[src/rtl/mvu_job_ctrl.sv]
`default_nettype none
// mvu_job_ctrl: sequences one MVU job as bit-serial read beats, a drain wait and a granted write-back.
// Rev 1.0 - initial release.
module mvu_job_ctrl #(
  parameter int BWBANKA  = 9,
  parameter int BDBANKA  = 14,
  parameter int PIPE_LAT = 4
) (
  input  logic               clk,
  input  logic               rst_n,
  input  logic               start,
  input  logic [1:0]         cfg_mode,
  input  logic [3:0]         cfg_iprec,
  input  logic [8:0]         cfg_len,
  input  logic [8:0]         cfg_nout,
  input  logic [BWBANKA-1:0] cfg_wbase,
  input  logic [BDBANKA-1:0] cfg_ibase,
  input  logic [BDBANKA-1:0] cfg_obase,
  input  logic               cfg_max_en,
  input  logic               cfg_max_pool,
  output logic               busy,
  output logic               done,
  output logic [1:0]         mul_mode,
  output logic               acc_clr,
  output logic               acc_sh,
  output logic               max_en,
  output logic               max_clr,
  output logic               max_pool,
  output logic [BWBANKA-1:0] rdw_addr,
  output logic               rdd_en,
  input  logic               rdd_grnt,
  output logic [BDBANKA-1:0] rdd_addr,
  output logic               wrd_en,
  input  logic               wrd_grnt,
  output logic [BDBANKA-1:0] wrd_addr
);

  localparam int            DW         = (PIPE_LAT > 1) ? $clog2(PIPE_LAT) : 1;
  localparam logic [DW-1:0] DRAIN_LAST = DW'(PIPE_LAT - 1);

  typedef enum logic [2:0] {
    S_IDLE  = 3'd0,
    S_RUN   = 3'd1,
    S_DRAIN = 3'd2,
    S_WRITE = 3'd3,
    S_FIN   = 3'd4
  } state_t;

  state_t state_q, state_d;

  logic [1:0]         mode_q,  mode_d;
  logic [3:0]         iprec_q, iprec_d;
  logic [8:0]         len_q,   len_d;
  logic [8:0]         nout_q,  nout_d;
  logic [BWBANKA-1:0] wbase_q, wbase_d;
  logic [BDBANKA-1:0] ibase_q, ibase_d;
  logic [BDBANKA-1:0] obase_q, obase_d;
  logic               mxen_q,  mxen_d;
  logic               mxpl_q,  mxpl_d;

  logic [8:0]         o_q, o_d;
  logic [3:0]         b_q, b_d;
  logic [8:0]         t_q, t_d;
  logic [DW-1:0]      dcnt_q, dcnt_d;

  logic               busy_q, busy_d, done_q, done_d;
  logic [1:0]         mul_mode_q, mul_mode_d;
  logic               acc_clr_q, acc_clr_d, acc_sh_q, acc_sh_d;
  logic               max_en_q, max_en_d, max_clr_q, max_clr_d, max_pool_q, max_pool_d;
  logic [BWBANKA-1:0] rdw_addr_q, rdw_addr_d;
  logic               rdd_en_q, rdd_en_d;
  logic [BDBANKA-1:0] rdd_addr_q, rdd_addr_d;
  logic               wrd_en_q, wrd_en_d;
  logic [BDBANKA-1:0] wrd_addr_q, wrd_addr_d;

  logic [3:0]         plane;
  logic               run_d;
  logic               first_d;

  // Sequencing: state and counters
  always_comb begin
    state_d = state_q;
    mode_d  = mode_q;
    iprec_d = iprec_q;
    len_d   = len_q;
    nout_d  = nout_q;
    wbase_d = wbase_q;
    ibase_d = ibase_q;
    obase_d = obase_q;
    mxen_d  = mxen_q;
    mxpl_d  = mxpl_q;
    o_d     = o_q;
    b_d     = b_q;
    t_d     = t_q;
    dcnt_d  = dcnt_q;
    case (state_q)
      S_IDLE: begin
        if (start) begin
          mode_d  = cfg_mode;
          iprec_d = cfg_iprec;
          len_d   = cfg_len;
          nout_d  = cfg_nout;
          wbase_d = cfg_wbase;
          ibase_d = cfg_ibase;
          obase_d = cfg_obase;
          mxen_d  = cfg_max_en;
          mxpl_d  = cfg_max_pool;
          o_d     = 9'd0;
          b_d     = cfg_iprec - 4'd1;
          t_d     = 9'd0;
          if (cfg_iprec == 4'd0 || cfg_len == 9'd0 || cfg_nout == 9'd0) begin
            state_d = S_FIN;
          end else begin
            state_d = S_RUN;
          end
        end
      end
      S_RUN: begin
        if (rdd_grnt) begin
          if (t_q == len_q - 9'd1) begin
            t_d = 9'd0;
            if (b_q == 4'd0) begin
              state_d = S_DRAIN;
              dcnt_d  = DRAIN_LAST;
            end else begin
              b_d = b_q - 4'd1;
            end
          end else begin
            t_d = t_q + 9'd1;
          end
        end
      end
      S_DRAIN: begin
        if (dcnt_q == '0) begin
          state_d = S_WRITE;
        end else begin
          dcnt_d = dcnt_q - DW'(1);
        end
      end
      S_WRITE: begin
        if (wrd_grnt) begin
          if (o_q == nout_q - 9'd1) begin
            state_d = S_FIN;
          end else begin
            state_d = S_RUN;
            o_d     = o_q + 9'd1;
            b_d     = iprec_q - 4'd1;
            t_d     = 9'd0;
          end
        end
      end
      S_FIN:   state_d = S_IDLE;
      default: state_d = S_IDLE;
    endcase
  end

  // Outputs are registered from the next state; the MSB plane sits at ibase, so the
  // plane offset grows as b counts down.
  always_comb begin
    run_d      = (state_d == S_RUN);
    plane      = iprec_d - 4'd1 - b_d;
    first_d    = (b_d == iprec_d - 4'd1) && (t_d == 9'd0);
    busy_d     = (state_d != S_IDLE);
    done_d     = (state_q == S_FIN);
    mul_mode_d = busy_d ? mode_d : 2'd0;
    max_en_d   = busy_d & mxen_d;
    max_pool_d = busy_d & mxpl_d;
    rdd_en_d   = run_d;
    acc_clr_d  = run_d & first_d;
    acc_sh_d   = run_d & (t_d == 9'd0) & ~first_d;
    max_clr_d  = run_d & first_d & (o_d == 9'd0);
    rdd_addr_d = '0;
    rdw_addr_d = '0;
    if (run_d) begin
      rdd_addr_d = BDBANKA'(32'(ibase_d) + 32'(plane) * 32'(len_d) + 32'(t_d));
      rdw_addr_d = BWBANKA'(32'(wbase_d) + 32'(o_d) * 32'(len_d) + 32'(t_d));
    end
    wrd_en_d   = (state_d == S_WRITE);
    wrd_addr_d = '0;
    if (state_d == S_WRITE) begin
      wrd_addr_d = BDBANKA'(32'(obase_d) + 32'(o_d));
    end
  end

  always_ff @(posedge clk) begin
    if (!rst_n) begin
      state_q    <= S_IDLE;
      mode_q     <= '0;
      iprec_q    <= '0;
      len_q      <= '0;
      nout_q     <= '0;
      wbase_q    <= '0;
      ibase_q    <= '0;
      obase_q    <= '0;
      mxen_q     <= 1'b0;
      mxpl_q     <= 1'b0;
      o_q        <= '0;
      b_q        <= '0;
      t_q        <= '0;
      dcnt_q     <= '0;
      busy_q     <= 1'b0;
      done_q     <= 1'b0;
      mul_mode_q <= '0;
      acc_clr_q  <= 1'b0;
      acc_sh_q   <= 1'b0;
      max_en_q   <= 1'b0;
      max_clr_q  <= 1'b0;
      max_pool_q <= 1'b0;
      rdw_addr_q <= '0;
      rdd_en_q   <= 1'b0;
      rdd_addr_q <= '0;
      wrd_en_q   <= 1'b0;
      wrd_addr_q <= '0;
    end else begin
      state_q    <= state_d;
      mode_q     <= mode_d;
      iprec_q    <= iprec_d;
      len_q      <= len_d;
      nout_q     <= nout_d;
      wbase_q    <= wbase_d;
      ibase_q    <= ibase_d;
      obase_q    <= obase_d;
      mxen_q     <= mxen_d;
      mxpl_q     <= mxpl_d;
      o_q        <= o_d;
      b_q        <= b_d;
      t_q        <= t_d;
      dcnt_q     <= dcnt_d;
      busy_q     <= busy_d;
      done_q     <= done_d;
      mul_mode_q <= mul_mode_d;
      acc_clr_q  <= acc_clr_d;
      acc_sh_q   <= acc_sh_d;
      max_en_q   <= max_en_d;
      max_clr_q  <= max_clr_d;
      max_pool_q <= max_pool_d;
      rdw_addr_q <= rdw_addr_d;
      rdd_en_q   <= rdd_en_d;
      rdd_addr_q <= rdd_addr_d;
      wrd_en_q   <= wrd_en_d;
      wrd_addr_q <= wrd_addr_d;
    end
  end

  assign busy     = busy_q;
  assign done     = done_q;
  assign mul_mode = mul_mode_q;
  assign acc_clr  = acc_clr_q;
  assign acc_sh   = acc_sh_q;
  assign max_en   = max_en_q;
  assign max_clr  = max_clr_q;
  assign max_pool = max_pool_q;
  assign rdw_addr = rdw_addr_q;
  assign rdd_en   = rdd_en_q;
  assign rdd_addr = rdd_addr_q;
  assign wrd_en   = wrd_en_q;
  assign wrd_addr = wrd_addr_q;

endmodule
`default_nettype wire
[config.mk]
export PLATFORM = ihp-sg13g2
export DESIGN_NAME = mvu_job_ctrl
export DESIGN_NICKNAME = d
export VERILOG_FILES = /design/src/rtl/mvu_job_ctrl.sv
export SDC_FILE = /design/constraint.sdc
export NUM_CORES = 1
export LEC_CHECK = 0
export BUFFER_PORTS_ARGS = -buffer_cell sg13g2_buf_2
export CAP_MARGIN = 20
export CORE_ASPECT_RATIO = 1.2
export CORE_UTILIZATION = 58
export CTS_CLUSTER_DIAMETER = 40
export CTS_CLUSTER_SIZE = 5
export DETAILED_ROUTE_END_ITERATION = 12
export PLACE_DENSITY = 0.79
export SLEW_MARGIN = 20
export SYNTH_ARGS = -nofsm -noshare
export SYNTH_HDL_FRONTEND = slang
export SYNTH_SLANG_ARGS = --single-unit
[constraint.sdc]
create_clock -name clk -period 10.2 [get_ports clk]
set_input_delay 1.02 -clock clk [delete_from_list [all_inputs] [get_ports clk]]
set_output_delay 1.02 -clock clk [all_outputs]
set_load 0.1 [all_outputs]
==> results of run 1 <==
-- cell families (layout without fill, tap and decap cells) --
group | after synthesis | count (layout)
AO/OA/AOI/OAI | 351 | 351
XOR/XNOR | 200 | 200
buffers and inverters | 250 | 284
flip-flops | 138 | 138
multiplexers | 53 | 53
other | 1 | 138
AND/OR/NAND/NOR | 740 | 740
-- flip-flops by register name (all words and copies together) (netlist names), 2 cells and up --
| signal | count |
|---|---|
| ibase_q | 14 |
| obase_q | 14 |
| rdd_addr | 14 |
| wrd_addr | 14 |
| len_q | 9 |
| nout_q | 9 |
| o_q | 9 |
| rdw_addr | 9 |
| t_q | 9 |
| wbase_q | 9 |
| b_q | 4 |
| iprec_q | 4 |
| state_q | 3 |
| dcnt_q | 2 |
| mode_q | 2 |
| mul_mode | 2 |
-- tightest hold or removal path: stages (launching register included) --
cell	delay, ns
dfrbpq_1	0.16
nand2_1	0.04
a21oi_1	0.07
-- power by group through the flow --
stage / Combinational [W] / Sequential, W / Clock [W]
floorplan: 0.000442 / 0.000880 / 0
CTS: 0.000584 / 0.000804 / 0.000676
global placement: 0.000568 / 0.000809 / 0
detailed placement: 0.000582 / 0.000810 / 0
finish: 0.000593 / 0.000804 / 0.000673
global route: 0.000645 / 0.000807 / 0.000703
-- metrics by stage --
step | util [%] | setup WS (ns) | total power (W) | area, um^2
after floorplan | - | 5.902 | 0.001323 | 23800
after global routing | 64.24 | 4.792 | 0.002155 | 24980
after global placement | 60.23 | 5.308 | 0.001377 | 23420
after CTS | 64.24 | 5.235 | 0.002064 | 24980
after detailed placement | 60.23 | 5.101 | 0.001392 | 23420
final | 64.24 | 5.127 | 0.002069 | 24980
-- cell type report --
cell class | instances | share of cell area (%)
multi-input cells | 1344 | 55.58
flip-flops and latches | 138 | 27.06
repair buffers | 189 | 6.326
clock buffers | 49 | 6.021
tie cells | 138 | 4.009
inverters | 36 | 0.7844
clock inverters | 10 | 0.2179
-- cell usage after synthesis, drive strengths merged --
master | number | area share, %
a21o | 55 | 3.1
a21oi | 119 | 4.8
a221oi | 29 | 1.8
a22oi | 28 | 1.3
and2 | 77 | 3.1
and3 | 12 | 0.67
and4 | 6 | 0.38
buf | 214 | 8.6
dfrbpq | 138 | 30
inv | 36 | 0.86
mux2 | 53 | 4.2
nand2 | 170 | 5.5
nand2b | 33 | 1.3
nand3 | 62 | 2.5
nand3b | 7 | 0.39
nand4 | 18 | 0.86
nor2 | 190 | 6.1
nor2b | 33 | 1.3
nor3 | 61 | 2.5
nor4 | 34 | 1.8
o21ai | 120 | 4.8
or2 | 21 | 0.84
or3 | 10 | 0.56
or4 | 6 | 0.38
tiehi | 1 | 0.032
xnor2 | 158 | 10
xor2 | 42 | 2.7
-- metal layers --
metal	wire [um]	track usage (%)
Metal5	44	0
Metal4	4095	0.7454
Metal3	19760	16.67
Metal2	25220	31.48
-- how the worst min path moves through the flow --
stage                                 to  cells after the start  slack (ns)
floorplan           mode_q[0]$_SDFF_PN0_                      2        0.28
global placement    mode_q[0]$_SDFF_PN0_                      2        0.29
detailed placement  mode_q[0]$_SDFF_PN0_                      2        0.30
CTS                 mode_q[0]$_SDFF_PN0_                      2        0.31
global route        mode_q[0]$_SDFF_PN0_                      2        0.33
finish                 mxpl_q$_SDFF_PN0_                      2        0.31
==> flow_metrics.py, run 1 <==
metrics = {
    "run_status": {
        "status": "finished with violations",
        "violations": "max-fanout violations",
    },
    "floorplan": {
        "die_h_um": 252.2,
        "n_tap_cell": 0,
        "die_x_um": 216.0,
        "io-pin-count": 116,
        "placementRows": 57,
        "dieArea_um2": 54490,
        "initial_core_util_pct": 58.66,
        "core_area_um2": 38890,
    },
    "drt": {
        "drtIter0Drc": 911,
        "vias_per_cell": 6.350,
        "routed_wl_um": 49110,
        "wl_per_cell_um": 25.79,
        "num_vias": 12090,
        "ant_nets": 0,
        "drcViolationCount": 0,
        "first_pass_iters": 5,
    },
    "setup_path": {
        "crit_slowest_cell": "o21ai_1",
        "critPathCaptureType": "flip-flop",
        "rr_worst_depth": 22,
        "required_ns": 10.45,
        "r2r-start": "nout_q[0]$_SDFFE_PN0P_",
        "path_class": "reg -> reg",
        "worst_ep_arrival_time_ns": 5.32,
        "worstPathCellList": "nor4_2 > xnor2_1 > a221oi_1 > or3_1 > o21ai_1 > o21ai_1 > o21ai_1 > and3_1 > xor2_1 > nor4_1 > a221oi_1 > nand4_1 > o21ai_1 > nand3_1 > a21oi_2 > o21ai_1 > a221oi_1 > o21ai_1 > a21o_1 > nand4_1 > nand4_1 > mux2_1",
        "crit_start": "nout_q[0]$_SDFFE_PN0P_",
        "cpMostUsedCell": "o21ai_1",
        "crit_path_end": "rdd_addr[12]$_SDFF_PN0_",
        "critPathLaunchType": "flip-flop",
        "cpLargestDelayFamily": "compound AO/OA/AOI/OAI gates",
        "slowest_delay_ns": 0.43,
        "rrSetupSlack_ns": 5.13,
        "crit_cells": 22,
        "cp_max_fo": 8,
        "crit_buf_inv": 0,
        "rr_endpoint": "rdd_addr[12]$_SDFF_PN0_",
    },
    "clocking": {
        "tritoncts": "done",
        "cts_setup_buffers": 0,
        "clock_latency_ns": 0.37,
        "htreeDepth": 5,
        "numCtsBuffers": 49,
        "clock-sinks": 138,
        "clk_path_buf_depth": 3,
        "cts.repair.resized": 0,
        "clkTransAtPathRegs_ns": 0.02,
        "postCtsHoldBufs": 0,
        "cts_root_buf": "buf_8",
    },
    "place": {
        "gp_congestion": 0.5267,
        "post-dp-hpwl_um": 39680,
        "placed_cells": 1845,
        "portBuffers": 115,
    },
    "finish": {
        "area_growth_pct": 9.522,
        "regArea_um2": 6760,
        "drive_gt1_share_pct": 9.454,
        "n_antenna_cell": 0,
        "nNetsFinal": 1964,
        "layout.cells.most_common": "nor2_1",
        "stdcell_count": 1904,
        "final_cell_mix": "nor2_1 (188), nand2_1 (166), xnor2_1 (158)",
        "fill_cells": 2066,
        "multi_input_area_um2": 13880,
    },
    "logic_synthesis": {
        "syn_area_um2": 22810,
        "synth_cell_types": 35,
        "synthesis.instances": 1733,
        "ys_warn_count": 1,
        "synthMuxAreaShare_pct": 4.216,
        "ys_seq_area_share_pct": 29.64,
        "synth-compound-area-share_pct": 15.84,
        "synth_comb_area_leader": "simple AND/OR/NAND/NOR gates",
        "avgSynthCellArea_um2": 13.16,
        "synth_seq_cells": 138,
        "synth_xor_area_share_pct": 12.73,
        "yosys.area_share.simple_pct": 28.08,
    },
    "power_and_ir_drop": {
        "p_per_area_nw_per_um2": 82.84,
        "switching_share_pct": 29.29,
        "p_switching_w": 0.0006062,
        "p_comb_share_pct": 28.6,
        "seq_power_share_pct": 38.9,
        "p_int_w": 0.001462,
        "power.leakage_nw": 996.4,
        "ir_drop_mv": 3.857,
        "p_clk_share_pct": 32.5,
    },
    "global_routing": {
        "grt_pass1_wl_um": 76490,
        "grt_pass1_vias": 11430,
        "grt_overflow": 0,
        "grt_max_degree": 17,
        "antenna_found_initial": 0,
        "grt_use_total_pct": 11.79,
    },
    "timing": {
        "rsz0062_at_grt": "no",
        "finalHoldViolCount": 0,
        "maxSlewViolCount": 0,
        "tightest_slew_ns": 0.6175,
        "fin_crit_sh_pct": 49.74,
        "hold_slack_ns": 0.3083,
        "drv_fanout": 1,
        "finalSetupTns_ns": 0,
        "slew_headroom_pct": 75.37,
        "setup_viol": 0,
        "skew_ns": 0.008521,
        "max_freq_mhz": 197.1,
        "min_period_ns": 5.073,
    },
    "hold_path": {
        "min_path_type": "reg -> reg",
        "min-delay-start": "mxpl_q$_SDFF_PN0_",
    },
    "job": {
        "maxCapViolCount": 0,
    },
}
No activity file was read; power rests on OpenSTA's default activity.
==> inputs of run 2 (changes only) <==
--- a/config.mk
+++ b/config.mk
@@ -5,14 +5,15 @@
 export SDC_FILE = /design/constraint.sdc
 export NUM_CORES = 1
 export LEC_CHECK = 0
+export ABC_AREA = 1
 export BUFFER_PORTS_ARGS = -buffer_cell sg13g2_buf_2
 export CAP_MARGIN = 20
 export CORE_ASPECT_RATIO = 1.2
-export CORE_UTILIZATION = 58
+export CORE_UTILIZATION = 55
 export CTS_CLUSTER_DIAMETER = 40
 export CTS_CLUSTER_SIZE = 5
 export DETAILED_ROUTE_END_ITERATION = 12
-export PLACE_DENSITY = 0.79
+export PLACE_DENSITY = 0.8
 export SLEW_MARGIN = 20
 export SYNTH_ARGS = -nofsm -noshare
 export SYNTH_HDL_FRONTEND = slang
==> constraint.sdc (replaced) <==
create_clock -name clk -period 4.2 [get_ports clk]
set_input_delay 0.42 -clock clk [delete_from_list [all_inputs] [get_ports clk]]
set_output_delay 0.42 -clock clk [all_outputs]
set_load 0.1 [all_outputs]
==> run 2 against run 1 <==
  * The run still ends with max-fanout violations unresolved
  * Total power increased to 2.8 times the previous value
  * Flip-flop and latch count unchanged
  * Fmax grew 24%
  * Core utilization increased by 3.9 points
  * Final cell count down 3.0%
  * Count of clock-buffer cells in the layout did not move
  * Critical path type unchanged
  * Largest cell class unchanged
  * Highest routed layer unchanged
==> flow_metrics.py, run 2 <==
metrics = {
    "power_and_ir_drop": {
        "power.leakage_nw": 800.3,
        "ir_drop_mv": 9.203,
        "p_per_area_nw_per_um2": 253.0,
    },
    "global_routing": {
        "grt_pass1_vias": 9391,
        "grt_use_total_pct": 10.65,
        "antenna_found_initial": 0,
        "grt_max_degree": 17,
        "grt_overflow": 0,
        "grt_pass1_wl_um": 59850,
    },
    "clocking": {
        "clock_latency_ns": 0.38,
        "clk_path_buf_depth": 3,
        "cts_root_buf": "buf_8",
        "postCtsHoldBufs": 0,
        "clock-sinks": 138,
        "tritoncts": "done",
        "htreeDepth": 5,
        "clkTransAtPathRegs_ns": 0.03,
        "numCtsBuffers": 49,
    },
    "logic_synthesis": {
        "synthTopCellsByCount": "nor2_1 (220), nand2_1 (206), inv_1 (148)",
        "netlist_top_cells_area": "dfrbpq_1 (36%), xnor2_1 (8.9%), nor2_1 (8.5%)",
        "synthesis.instances": 1463,
        "synth.most_common_cell": "nor2_1",
        "synth_top_flop_cell": "dfrbpq_1",
        "synth.largest_area_cell": "dfrbpq_1",
        "ys_seq_area_share_pct": 36.01,
        "syn_area_um2": 18770,
        "ys_warn_count": 1,
        "synth_seq_cells": 138,
        "synth_top_area_share_pct": 36.01,
        "synth_cell_types": 32,
        "avgSynthCellArea_um2": 12.83,
    },
    "setup_path": {
        "path_class": "reg -> reg",
        "cp_max_fo": 6,
        "rr_worst_depth": 35,
        "critPathCaptureType": "flip-flop",
        "required_ns": 4.46,
        "slowest_delay_ns": 0.31,
        "cpMostUsedCell": "xor2_1",
        "critPathLaunchType": "flip-flop",
        "crit_slowest_cell": "o21ai_1",
        "worst_ep_arrival_time_ns": 4.36,
    },
    "floorplan": {
        "die_h_um": 237.4,
        "placementRows": 53,
        "initial_core_util_pct": 55.77,
        "io-pin-count": 116,
        "core_area_um2": 33660,
        "die_x_um": 203.6,
        "n_tap_cell": 0,
        "dieArea_um2": 48340,
    },
    "finish": {
        "nNetsFinal": 1907,
        "regArea_um2": 6766,
        "fill_cells": 1722,
        "layout.cells.most_common": "nor2_1",
        "area_growth_pct": 22.15,
        "drive_gt1_share_pct": 14.62,
        "multi_input_area_um2": 10810,
        "final_cell_mix": "nor2_1 (213), nand2_1 (198), inv_1 (156)",
        "stdcell_count": 1847,
        "n_antenna_cell": 0,
    },
    "drt": {
        "wl_per_cell_um": 21.12,
        "vias_per_cell": 5.466,
        "drcViolationCount": 0,
        "routed_wl_um": 39020,
        "first_pass_iters": 4,
        "num_vias": 10100,
        "ant_nets": 0,
        "drtIter0Drc": 628,
    },
    "run_status": {
        "status": "finished with violations",
        "violations": "max-fanout violations",
    },
    "place": {
        "placed_cells": 1727,
        "gp_congestion": 0.5292,
        "post-dp-hpwl_um": 30600,
        "portBuffers": 115,
    },
    "timing": {
        "finalSetupTns_ns": 0,
        "finalHoldViolCount": 0,
        "tightest_slew_ns": 0.5134,
        "slew_headroom_pct": 79.52,
        "fin_crit_sh_pct": 97.65,
        "maxSlewViolCount": 0,
        "setup_viol": 0,
        "min_period_ns": 4.101,
        "max_freq_mhz": 243.8,
        "drv_fanout": 1,
        "rsz0062_at_grt": "yes",
        "skew_ns": 0.01817,
    },
    "hold_path": {
        "min_delay_path_depth": 3,
        "min_path_type": "in -> reg",
    },
    "job": {
        "maxCapViolCount": 0,
    },
}
-- run 2: cell types whose count changed in the layout (fill, tap and decap cells not counted), moves of 30 or more --
| cell | delta |
|---|---|
| nand2b_1 | +30 |
| xor2_1 | +35 |
| a21oi_1 | -46 |
| mux2_1 | -53 |
| nor3_1 | -32 |
| xnor2_1 | -43 |
| buf_1 | +40 |
| a21o_1 | -40 |
| nand2_2 | +41 |
| and2_1 | -54 |
| inv_1 | +110 |
| nand2_1 | +32 |
-- run 2: what timing repair did --
action | 4_1_cts | 5_1_grt
setup buffers | 0 | 61
setup endpoints to repair | 0 | 8
resized for setup | 0 | 28
-- run 2: worst paths after layout --
| path | slack [ns] | end | startpoint |
|---|---|---|---|
| max reg2reg | 0.1 | rdw_addr[8]$_SDFF_PN0_ | nout_q[1]$_SDFFE_PN0P_ |
| min | 0.26 | mode_q[1]$_SDFF_PN0_ | cfg_mode[1] |
| max | 0.1 | rdw_addr[8]$_SDFF_PN0_ | nout_q[1]$_SDFFE_PN0P_ |
| min reg2reg | 0.29 | mxen_q$_SDFF_PN0_ | mxen_q$_SDFF_PN0_ |
-- run 2: worst max-delay path, delay by kind of cell, from the launching register on --
kind                      cells  cell delay (ns)
and+or+nand+nor              20             1.71
buffers and inverters         4             0.23
DFF                           1             0.19
xor gates and xnor gates     10             1.54
AOI/OAI and AO/OA             1             0.31
-- run 2: routing by layer --
metal / global-route usage, % / wire, um
Metal4: 0.3575 / 2566
Metal5: 0 / 41
Metal2: 28.67 / 21200
Metal3: 15.28 / 15200
-- run 2: per-stage QoR --
step	hold slack (ns)	util, %	area, um^2	total power, W	setup slack [ns]
after floorplan	0.2670	-	19770	0.003702	0.6419
after global placement	0.2795	61.89	20830	0.003965	0.2744
after detailed placement	0.2841	61.89	20830	0.004019	0.1070
after CTS	0.2319	66.52	22390	0.005667	0.1006
after global routing	0.2282	68.13	22930	0.006121	-0.2134
final	0.2596	68.13	22930	0.005801	0.09868
-- run 2: layout make-up --
type / instances / share of cell area (%)
clock buffers: 49 / 6.560
repair buffers: 234 / 8.356
multi-input cells: 1120 / 47.13
inverters: 158 / 3.846
flip-flops and latches: 138 / 29.51
tie cells: 138 / 4.368
clock inverters: 10 / 0.2374
-- run 2: power by group --
part | switching (W) | total [W] | internal (W)
Combinational | 0.00132 | 0.00218 | 0.000855
Clock | 0.000503 | 0.00164 | 0.00114
Sequential | 0.0000262 | 0.00199 | 0.00196
-- run 2: cell families after synthesis --
logic type             synth area share [%]
flip-flops                            36.01
AO/OA/AOI/OAI                         10.24
buffers and inverters                 6.805
other                               0.03866
XOR/XNOR                              14.85
AND/OR/NAND/NOR                       32.05
==> inputs of run 3 (changes only) <==
==> constraint.sdc (replaced) <==
create_clock -name clk -period 3.4 [get_ports clk]
set_input_delay 0.34 -clock clk [delete_from_list [all_inputs] [get_ports clk]]
set_output_delay 0.34 -clock clk [all_outputs]
set_load 0.1 [all_outputs]
==> run 3 against run 2 <==
  * The run ends with max-fanout violations, negative setup slack unresolved
  * Global-route usage rose by 1.8 points
  * Critical path type unchanged
  * Sequential share of layout area fell by 3.6 points
  * Largest power group unchanged
  * Worst hold slack got worse by 0.078 ns
==> flow_metrics.py, run 3 (same netlist as run 2, synthesis figures left out) <==
metrics = {
    "run_status": {
        "status": "finished with violations",
        "violations": "max-fanout violations, negative setup slack",
    },
    "floorplan": {
        "initial_core_util_pct": 55.77,
        "n_tap_cell": 0,
        "io-pin-count": 116,
        "die_h_um": 237.4,
        "die_x_um": 203.6,
        "placementRows": 53,
        "core_area_um2": 33660,
        "dieArea_um2": 48340,
    },
    "finish": {
        "stdcell_count": 2246,
        "layout.cells.most_common": "buf_1",
        "fin_area_um2": 26150,
        "nNetsFinal": 2305,
        "n_antenna_cell": 0,
        "area_growth_pct": 39.33,
        "final_cell_mix": "buf_1 (478), nor2_1 (207), nand2_1 (169)",
        "drive_gt1_share_pct": 15.49,
    },
    "drt": {
        "ant_nets": 0,
        "drtIter0Drc": 847,
        "wl_per_cell_um": 20.40,
        "vias_per_cell": 5.378,
        "drcViolationCount": 0,
        "wl_metal2_um": 24840,
        "routed_wl_um": 45830,
        "highest_layer": "Metal4",
        "first_pass_iters": 5,
        "num_vias": 12080,
        "dr_wl_metal4_um": 4612,
        "metal3_length_um": 16380,
    },
    "clocking": {
        "cts_root_buf": "buf_8",
        "clkTransAtPathRegs_ns": 0.03,
        "clock_latency_ns": 0.37,
        "numCtsBuffers": 49,
        "clock-sinks": 138,
        "clk_path_buf_depth": 3,
        "htreeDepth": 5,
        "tritoncts": "done",
    },
    "setup_path": {
        "path_class": "reg -> reg",
        "worst_ep_arrival_time_ns": 4.43,
        "crit_start": "nout_q[1]$_SDFFE_PN0P_",
        "crit_slowest_cell": "xor2_1",
        "cpMostUsedCell": "nand2_2",
        "cp_max_fo": 4,
        "required_ns": 3.64,
        "slowest_delay_ns": 0.19,
        "critPathLaunchType": "flip-flop",
        "critPathCaptureType": "flip-flop",
        "r2r-start": "nout_q[1]$_SDFFE_PN0P_",
    },
    "power_and_ir_drop": {
        "ir_drop_mv": 18.06,
        "p_per_area_nw_per_um2": 309.1,
        "p_switching_w": 0.002666,
        "p_int_w": 0.005417,
        "p_clk_share_pct": 25.0,
        "seq_power_share_pct": 30.3,
        "power_w": 0.008084,
        "switching_share_pct": 32.98,
        "p_comb_share_pct": 44.7,
        "power.leakage_nw": 657.0,
    },
    "timing": {
        "fin_crit_sh_pct": 123.0,
        "drv_fanout": 1,
        "layout_setup_ws_ns": -0.7824,
        "finalHoldViolCount": 0,
        "min_period_ns": 4.182,
        "setup_viol": 20,
        "rsz0062_at_grt": "yes",
        "skew_ns": 0.007612,
        "slew_headroom_pct": 89.20,
        "tightest_slew_ns": 0.2708,
        "max_freq_mhz": 239.1,
        "maxSlewViolCount": 0,
    },
    "global_routing": {
        "antenna_found_initial": 1,
        "grt_max_degree": 17,
        "grt_overflow": 0,
        "grt_pass1_vias": 10960,
        "grt_pass1_wl_um": 70250,
        "grt_use_total_pct": 12.44,
    },
    "job": {
        "maxCapViolCount": 0,
    },
    "hold_path": {
        "min_path_type": "in -> reg",
        "min-delay-start": "cfg_mode[0]",
    },
    "place": {
        "dpl-instance-area_um2": 23520,
        "portBuffers": 115,
        "placed_cells": 2082,
        "post-dp-hpwl_um": 34160,
        "gp_congestion": 0.5307,
    },
}
==> run 3: final cells by class <==
cell class	count	area, um^2
multi-input combinational	1120	10970
fill	1441	7503
sequential	138	6766
timing repair buffer	632	4962
clock buffer	50	1511
tie	138	1002
inverter	158	885.4
clock inverter	10	54.43
==> run 3: through the flow <==
stage	TNS [ns]	hold WS, ns	setup slack, ns	utilization, %
floorplan	-0.3684	0.2670	-0.1204	-
global placement	-1.248	0.2779	-0.2455	69.88
detailed placement	-3.885	0.2853	-0.4986	69.88
CTS	-4.387	0.1486	-0.4514	76.39
global route	-15.51	0.1589	-1.117	77.71
finish	-9.092	0.1821	-0.7824	77.71
==> run 3: path summary, 6_finish.rpt <==
kind                            end  slack (ns)  cells past startpoint
min reg2reg       mxen_q$_SDFF_PN0_        0.29                      2
max reg2reg  rdw_addr[8]$_SDFF_PN0_       -0.78                     38
max          rdw_addr[8]$_SDFF_PN0_       -0.78                     38
min            mode_q[0]$_SDFF_PN0_        0.18                      3
==> run 3: routing by layer <==
metal | global-route usage [%] | vias to the layer above
Metal1 | - | 6128
Metal2 | 35.93 | 5281
Metal3 | 15.85 | 670
Metal4 | 0.6304 | 0
Metal5 | 0 | -
==> run 3: critical path: cells and delay by family, from the launching register on <==
kind	cells	cell delay, ns
compound gates	2	0.14
flops	1	0.18
xor+xnor	12	1.81
buf+inv	4	0.20
simple gates	20	1.68
==> run 3: power groups by stage <==
stage / clock, W / sequential (W) / combinational, W
after floorplan: 0 / 0.00270 / 0.00187
after global placement: 0 / 0.00246 / 0.00295
after detailed placement: 0 / 0.00247 / 0.00307
after CTS: 0.00204 / 0.00245 / 0.00333
after global routing: 0.00211 / 0.00246 / 0.00395
final: 0.00202 / 0.00245 / 0.00361
==> run 3: timing repair <==
| action | CTS | global route |
|---|---|---|
| endpoints found under the setup margin | 16 | 22 |
| pin swaps | 16 | 51 |
| resized for setup | 14 | 68 |
| hold buffers | 0 | 0 |
| setup buffers | 80 | 32 |
